[config.mk]
export PLATFORM = ihp-sg13g2
export DESIGN_NAME = wb_initiator
export DESIGN_NICKNAME = d
export VERILOG_FILES = /design/src/rtl/wb_initiator_pkg.sv /design/src/rtl/wb_initiator_wdog.sv /design/src/rtl/wb_initiator.sv
export SDC_FILE = /design/constraint.sdc
export NUM_CORES = 1
export LEC_CHECK = 0
export CORE_UTILIZATION = 55
export CTS_CLUSTER_DIAMETER = 60
export DETAILED_ROUTE_END_ITERATION = 7
export DONT_BUFFER_PORTS = 1
export GPL_TIMING_DRIVEN = 1
export PLACE_DENSITY = 0.77
export SYNTH_ARGS = -nofsm -noshare
export SYNTH_HDL_FRONTEND = slang
export SYNTH_SLANG_ARGS = --single-unit
export TNS_END_PERCENT = 30
[constraint.sdc]
create_clock -name clk_i -period 2.1 [get_ports clk_i]
set_input_delay 0.42 -clock clk_i [delete_from_list [all_inputs] [get_ports clk_i]]
set_output_delay 0.42 -clock clk_i [all_outputs]
set_load 0.02 [all_outputs]
[src/rtl/wb_initiator_pkg.sv]
// Shared types and defaults for the Wishbone classic-pipelined initiator.
package wb_initiator_pkg;

   localparam int ADDR_W_DEF    = 8;
   localparam int DATA_W_DEF    = 32;
   localparam int MAX_RETRY_DEF = 3;
   localparam int TIMEOUT_DEF   = 255;
   localparam int WDOG_W        = 16;

   // response codes carried on rsp_err_o
   localparam logic RSP_OK  = 1'b0;
   localparam logic RSP_ERR = 1'b1;

   typedef enum logic [2:0] {
      IDLE,
      REQ,
      WAIT,
      RETRY,
      RESP
   } t_wbi_state;

endpackage

[src/rtl/wb_initiator_wdog.sv]
// Ack-wait watchdog: counts cycles spent waiting on the slave and flags
// expiry on the TIMEOUT-th cycle. Only instantiated with WB_INIT_TIMEOUT_EN.
module wb_initiator_wdog
   import wb_initiator_pkg::*;
#(
   parameter int TIMEOUT = TIMEOUT_DEF
)(
   input  logic clk,
   input  logic rst,
   input  logic clr,
   input  logic run,
   output logic expired
);

   localparam logic [WDOG_W-1:0] LIMIT = WDOG_W'(TIMEOUT - 1);

   logic [WDOG_W-1:0] cnt;

   // cycle counter, restarted on every entry to REQ, saturates at the limit
   always_ff @(posedge clk or posedge rst) begin
      if (rst) begin
         cnt <= '0;
      end else if (clr) begin
         cnt <= '0;
      end else if (run && (cnt != LIMIT)) begin
         cnt <= cnt + 1'b1;
      end
   end

   assign expired = run && (cnt == LIMIT);

endmodule

[src/rtl/wb_initiator.sv]
// Wishbone classic-pipelined initiator: one outstanding single-word transfer,
// stall/ack/err/rty handling, one response per request.
// Optional ack-wait timeout enabled by defining WB_INIT_TIMEOUT_EN.
//
// state | meaning
// IDLE  | ready for a request, bus idle
// REQ   | cyc=1 stb=1, waiting for stall to drop
// WAIT  | cyc=1 stb=0, request taken, waiting for ack/err/rty
// RETRY | cyc=0 for one cycle before re-issue, or give up
// RESP  | one-cycle response strobe
module wb_initiator
   import wb_initiator_pkg::*;
#(
   parameter int ADDR_W    = ADDR_W_DEF,
   parameter int DATA_W    = DATA_W_DEF,
   parameter int MAX_RETRY = MAX_RETRY_DEF,
   parameter int TIMEOUT   = TIMEOUT_DEF
)(
   input  logic                clk_i,
   input  logic                rst_i,
   input  logic                req_valid_i,
   output logic                req_ready_o,
   input  logic                req_we_i,
   input  logic [ADDR_W-3:0]   req_adr_i,
   input  logic [DATA_W-1:0]   req_dat_i,
   input  logic [DATA_W/8-1:0] req_sel_i,
   output logic                rsp_valid_o,
   output logic [DATA_W-1:0]   rsp_dat_o,
   output logic                rsp_err_o,
   output logic                wb_cyc_o,
   output logic                wb_stb_o,
   output logic                wb_we_o,
   output logic [ADDR_W-1:0]   wb_adr_o,
   output logic [DATA_W/8-1:0] wb_sel_o,
   output logic [DATA_W-1:0]   wb_dat_o,
   input  logic [DATA_W-1:0]   wb_dat_i,
   input  logic                wb_ack_i,
   input  logic                wb_err_i,
   input  logic                wb_rty_i,
   input  logic                wb_stall_i
);

   localparam int RC_W = (MAX_RETRY < 1) ? 1 : $clog2(MAX_RETRY + 1);
   localparam logic [RC_W-1:0] RC_MAX = RC_W'(MAX_RETRY);

   // elaboration-time guard against parameter sets the datapath cannot honour
   if (DATA_W != 32 || TIMEOUT < 1 || ADDR_W < 3) begin : g_bad_cfg
      $error("wb_initiator: unsupported parameter set");
   end

   t_wbi_state        state_q, state_d;
   logic [RC_W-1:0]   retry_cnt;
   logic              rsp_err_d;
   logic              cyc_d, stb_d, rsp_valid_d;
   logic [DATA_W-1:0] rsp_dat_d;
   logic              accept;
   logic              timeout_hit;

   assign req_ready_o = (state_q == IDLE);
   assign accept      = req_valid_i && req_ready_o;

`ifdef WB_INIT_TIMEOUT_EN
   wb_initiator_wdog #(
      .TIMEOUT (TIMEOUT)
   ) u_wdog (
      .clk     (clk_i),
      .rst     (rst_i),
      .clr     ((state_d == REQ) && (state_q != REQ)),
      .run     ((state_q == REQ) || (state_q == WAIT)),
      .expired (timeout_hit)
   );
`else
   assign timeout_hit = 1'b0;
`endif

   // state register
   always_ff @(posedge clk_i or posedge rst_i) begin
      if (rst_i) state_q <= IDLE;
      else       state_q <= state_d;
   end

   // next-state decode; err outranks ack, ack outranks rty
   always_comb begin
      state_d   = state_q;
      rsp_err_d = RSP_OK;
      case (state_q)
         IDLE: if (accept) state_d = REQ;
         REQ: begin
            if (!wb_stall_i) begin
               if (wb_err_i) begin
                  state_d   = RESP;
                  rsp_err_d = RSP_ERR;
               end else if (wb_ack_i) begin
                  state_d = RESP;
               end else if (wb_rty_i) begin
                  state_d = RETRY;
               end else begin
                  state_d = WAIT;
               end
            end
         end
         WAIT: begin
            if (wb_err_i) begin
               state_d   = RESP;
               rsp_err_d = RSP_ERR;
            end else if (wb_ack_i) begin
               state_d = RESP;
            end else if (wb_rty_i) begin
               state_d = RETRY;
            end
         end
         RETRY: begin
            if (retry_cnt < RC_MAX) begin
               state_d = REQ;
            end else begin
               state_d   = RESP;
               rsp_err_d = RSP_ERR;
            end
         end
         RESP:    state_d = IDLE;
         default: state_d = IDLE;
      endcase
      // abort only when the slave gave no answer this cycle
      if (timeout_hit && ((state_d == REQ) || (state_d == WAIT))) begin
         state_d   = RESP;
         rsp_err_d = RSP_ERR;
      end
   end

   // next values of the registered bus and response outputs
   always_comb begin
      cyc_d       = (state_d == REQ) || (state_d == WAIT);
      stb_d       = (state_d == REQ);
      rsp_valid_d = (state_d == RESP);
      rsp_dat_d   = (rsp_err_d || wb_we_o) ? '0 : wb_dat_i;
   end

   // bus strobes and response outputs
   always_ff @(posedge clk_i or posedge rst_i) begin
      if (rst_i) begin
         wb_cyc_o    <= 1'b0;
         wb_stb_o    <= 1'b0;
         rsp_valid_o <= 1'b0;
         rsp_err_o   <= 1'b0;
         rsp_dat_o   <= '0;
      end else begin
         wb_cyc_o    <= cyc_d;
         wb_stb_o    <= stb_d;
         rsp_valid_o <= rsp_valid_d;
         rsp_err_o   <= rsp_valid_d ? rsp_err_d : 1'b0;
         if (rsp_valid_d) rsp_dat_o <= rsp_dat_d;
      end
   end

   // request fields are latched once and reused unchanged for every retry
   always_ff @(posedge clk_i or posedge rst_i) begin
      if (rst_i) begin
         wb_we_o  <= 1'b0;
         wb_adr_o <= '0;
         wb_dat_o <= '0;
         wb_sel_o <= '0;
      end else if (accept) begin
         wb_we_o  <= req_we_i;
         wb_adr_o <= {req_adr_i, 2'b00};
         wb_dat_o <= req_dat_i;
         wb_sel_o <= req_sel_i;
      end
   end

   // retry counter, cleared once the response goes out
   always_ff @(posedge clk_i or posedge rst_i) begin
      if (rst_i) begin
         retry_cnt <= '0;
      end else if (state_q == RESP) begin
         retry_cnt <= '0;
      end else if ((state_q == RETRY) && (retry_cnt < RC_MAX)) begin
         retry_cnt <= retry_cnt + 1'b1;
      end
   end

endmodule

==> implementation parameters <==
Parameter                              Value

Status
  Outcome    finished, violations left
  Violated checks    fanout limit

Floorplanning
  Num rows    28
  Well-tap cell count    0
  Number of top-level design ports    between 150 and 200
  Die Span Y    144.2 um
  Core footprint    11480 um^2
  Die area    20800 um^2
  Effective utilization at floorplan    57.13%
  DIE WIDTH    144.2 um

Synthesis
  Most common library cells after synthesis    sg13g2_dfrbpq_1, sg13g2_mux2_1, sg13g2_inv_1
  Synth Instances    310
  Most numerous cell in the Yosys netlist    sg13g2_dfrbpq_1
  Post-synthesis cell type with the largest combined area    sg13g2_dfrbpq_1
  Yosys reg bits    83
  Syn_area_per_cell    21.16 um^2
  Sequential fraction of the synthesis area    61.99%
  Cell variety after synth    24
  Leading register cell type out of synthesis    sg13g2_dfrbpq_1
  Syn. warnings    1
  Synth area leaders    sg13g2_dfrbpq_1, sg13g2_mux2_1, sg13g2_or3_1, sg13g2_o21ai_1, sg13g2_inv_1
  Share of the synthesized area in the top cell type    61.99%
  Netlist Area Pre-Place    6559 um^2

GRT
  Busiest layer in global routing    Metal2
  Via count of the first global-routing pass    roughly 2500
  Antenna violations before repair    0
  Overall routing resource usage    8.427%
  Total gr overflow    0
  Metal2 global-route usage    between 20% and 30%
  Grt Metal3 use    between 10% and 20%
  Largest net degree at the start of global routing    17
  Wire length of the first global-routing pass    19.27 mm
  Global Route Metal4 Usage    0%

Timing
  Final number of hold-violating endpoints    0
  Worst slew margin    about nine tenths
  Min cycle time layout    approximately 1.5 ns
  Max Freq    668.1 MHz
  RSZ-0062 raised after global routing    no
  Total negative slack for setup checks    0 ns
  Pins over their fanout limit    1
  Post-Route Skew    0.006898 ns
  Final setup violation count    0
  Period Utilization, post-route    71.27%
  Transition at the pin with the smallest max-transition slack    approximately 0.24 ns
  Final slew viol count    0

Min path
  Path class of the lowest-slack min-delay path    in2reg
  Critical hold path startpoint    wb_ack_i
  Hold Path Depth    1
  Hold Path Sink    state_q[1]

Job
  Max_cap viols    0

Clock tree
  Clock tree root driver cell    sg13g2_buf_4
  Maximum level of the CTS H-tree    4
  Clock insertion delay at the later pin of the skew report    0.33 ns
  Clock buffer count from CTS    17
  CTS sink count    83
  Clock Pin Slew Worst Setup and Hold Paths    0.04 ns
  Clock tree from TritonCTS    built
  CTS Hold Buffers Added    0
  Number of post-CTS setup repair buffers    0
  Buffers from clock root to sink, at most    2
  Post_cts resized    0

Route
  Overall via count from detail_route    2274
  Total routed wirelength    12.78 mm
  Post-DR wirelength/cell    35.40 um
  Initial DRC count    between 80 and 90
  Number of remaining DRC errors    0
  Number of vias per cell after detailed routing    6.299
  Count of nets left with antenna violations after detail routing    0
  Count of TritonRoute iterations in the first routing pass    4

Pwr
  VDD IR max    between 6 and 7 mV
  Ratio of total power to cell area    803.8 nW/um^2
  Standby leakage power    319.6 nW
  Total power draw    5.680 mW

Final layout
  Fill cells    562
  Share of final-layout standard cells stronger than drive strength 1    roughly 6.4%
  Post-route design area    7067 um^2
  Final net count    about 430
  Ant diodes    0
  Layout Area Growth over Synthesis    7.746%

Critical path
  Largest fanout on the critical path    8
  Req. time, crit path    2.30 ns
  Startpoint of the worst register-to-register path    rsp_valid_o
  Startpoint class of the critical path    flip-flop
  Critical Path End Type    flip-flop
  Arrival @ worst endpoint    1.70 ns
  Worst reg-to-reg setup slack    0.60 ns
  Worst flop-to-flop path endpoint    wb_dat_o[25]
  Class of the most critical setup path    reg2reg
  Worst-case reg-to-reg path depth    5

Place
  Number of buffers inserted by port buffering    0
  Final HPWL from detailed placement    a little over 10 mm
  Global placement routability congestion    0.5433
  Post-Place Cell Area    6604 um^2
## worst max path at each step
stage / slack [ns] / endpoint / cells after the start / start
3_3_place_gp: 0.68 / wb_adr_o[4] / 5 / rsp_valid_o
6_report: 0.60 / wb_dat_o[25] / 5 / rsp_valid_o
4_1_cts: 0.59 / wb_dat_o[25] / 5 / rsp_valid_o
5_1_grt: 0.51 / wb_dat_o[25] / 5 / rsp_valid_o
2_1_floorplan: 0.03 / retry_cnt[0] / 1 / rst_i
3_5_place_dp: 0.61 / wb_dat_o[25] / 5 / rsp_valid_o
## cell type report
cell class	count	area (um^2)	area share, %
clock buffers	17	391.9	5.546
inverters	39	212.3	3.004
clock inverters	13	70.76	1.001
tie cells	2	14.52	0.2054
multi-input cells	166	2007	28.40
repair buffers	41	304.8	4.313
flip-flops and latches	83	4066	57.54
## cell usage in the layout (no fill, tap or decap), types with 2 or more instances in the layout
master,count
sg13g2_o21ai_1,37
sg13g2_a21oi_1,11
sg13g2_nand2_1,23
sg13g2_a21o_1,3
sg13g2_inv_1,52
sg13g2_nor2_1,3
sg13g2_tielo,2
sg13g2_mux2_1,43
sg13g2_dfrbpq_1,83
sg13g2_buf_1,40
sg13g2_buf_4,2
sg13g2_buf_8,16
sg13g2_a22oi_1,2
sg13g2_nor3_2,2
sg13g2_or3_1,32
sg13g2_nor2b_1,2
## worst max-delay path, cell delays in order, from the launching register on
cell             delay, ns
sg13g2_dfrbpq_1       0.28
sg13g2_nor3_2         0.23
sg13g2_nand2_1        0.29
sg13g2_buf_4          0.17
sg13g2_buf_1          0.20
sg13g2_mux2_1         0.19
## logic make-up (layout without fill, tap and decap cells)
| kind of cell | count (synthesis) | in the layout | share of synthesized area (%) |
|---|---|---|---|
| AOI/OAI and AO/OA | 53 | 53 | 7.551 |
| and+or+nand+nor | 70 | 70 | 11.15 |
| other | 1 | 2 | 0.1107 |
| DFF | 83 | 83 | 61.99 |
| buffers and inverters | 60 | 110 | 7.303 |
| muxes | 43 | 43 | 11.90 |
## metal layers
layer   up-vias  wire length (um)
Metal3       15              5751
Metal5        -                 0
Metal1     1189                 -
Metal2     1070              6971
Metal4        0                56
## state kept, by name, indices dropped and copies added, names as in the netlist
register / count
retry_cnt: 2
rsp_dat_o: 32
rsp_err_o: 1
rsp_valid_o: 1
state_q: 2
wb_adr_o: 6
wb_cyc_o: 1
wb_dat_o: 32
wb_sel_o: 4
wb_stb_o: 1
wb_we_o: 1
## metrics by stage
stage / cells / utilization (%) / hold WS (ns) / setup WS [ns]
after floorplan: 311 / - / 0.3114 / 0.03414
after global placement: 331 / 57.52 / 0.3301 / 0.6806
after detailed placement: 331 / 57.52 / 0.3527 / 0.6132
after CTS: 361 / 61.55 / 0.1508 / 0.5891
after global routing: 361 / 61.55 / 0.1362 / 0.5084
final: 361 / 61.55 / 0.1616 / 0.6033
## power breakdown
group | total (mW) | switching, mW | internal (mW)
combinational | 0.793 | 0.360 | 0.432
sequential | 3.89 | 0.751 | 3.14
clock | 0.999 | 0.406 | 0.592
Note: power is estimated with default switching activity, not from simulation.
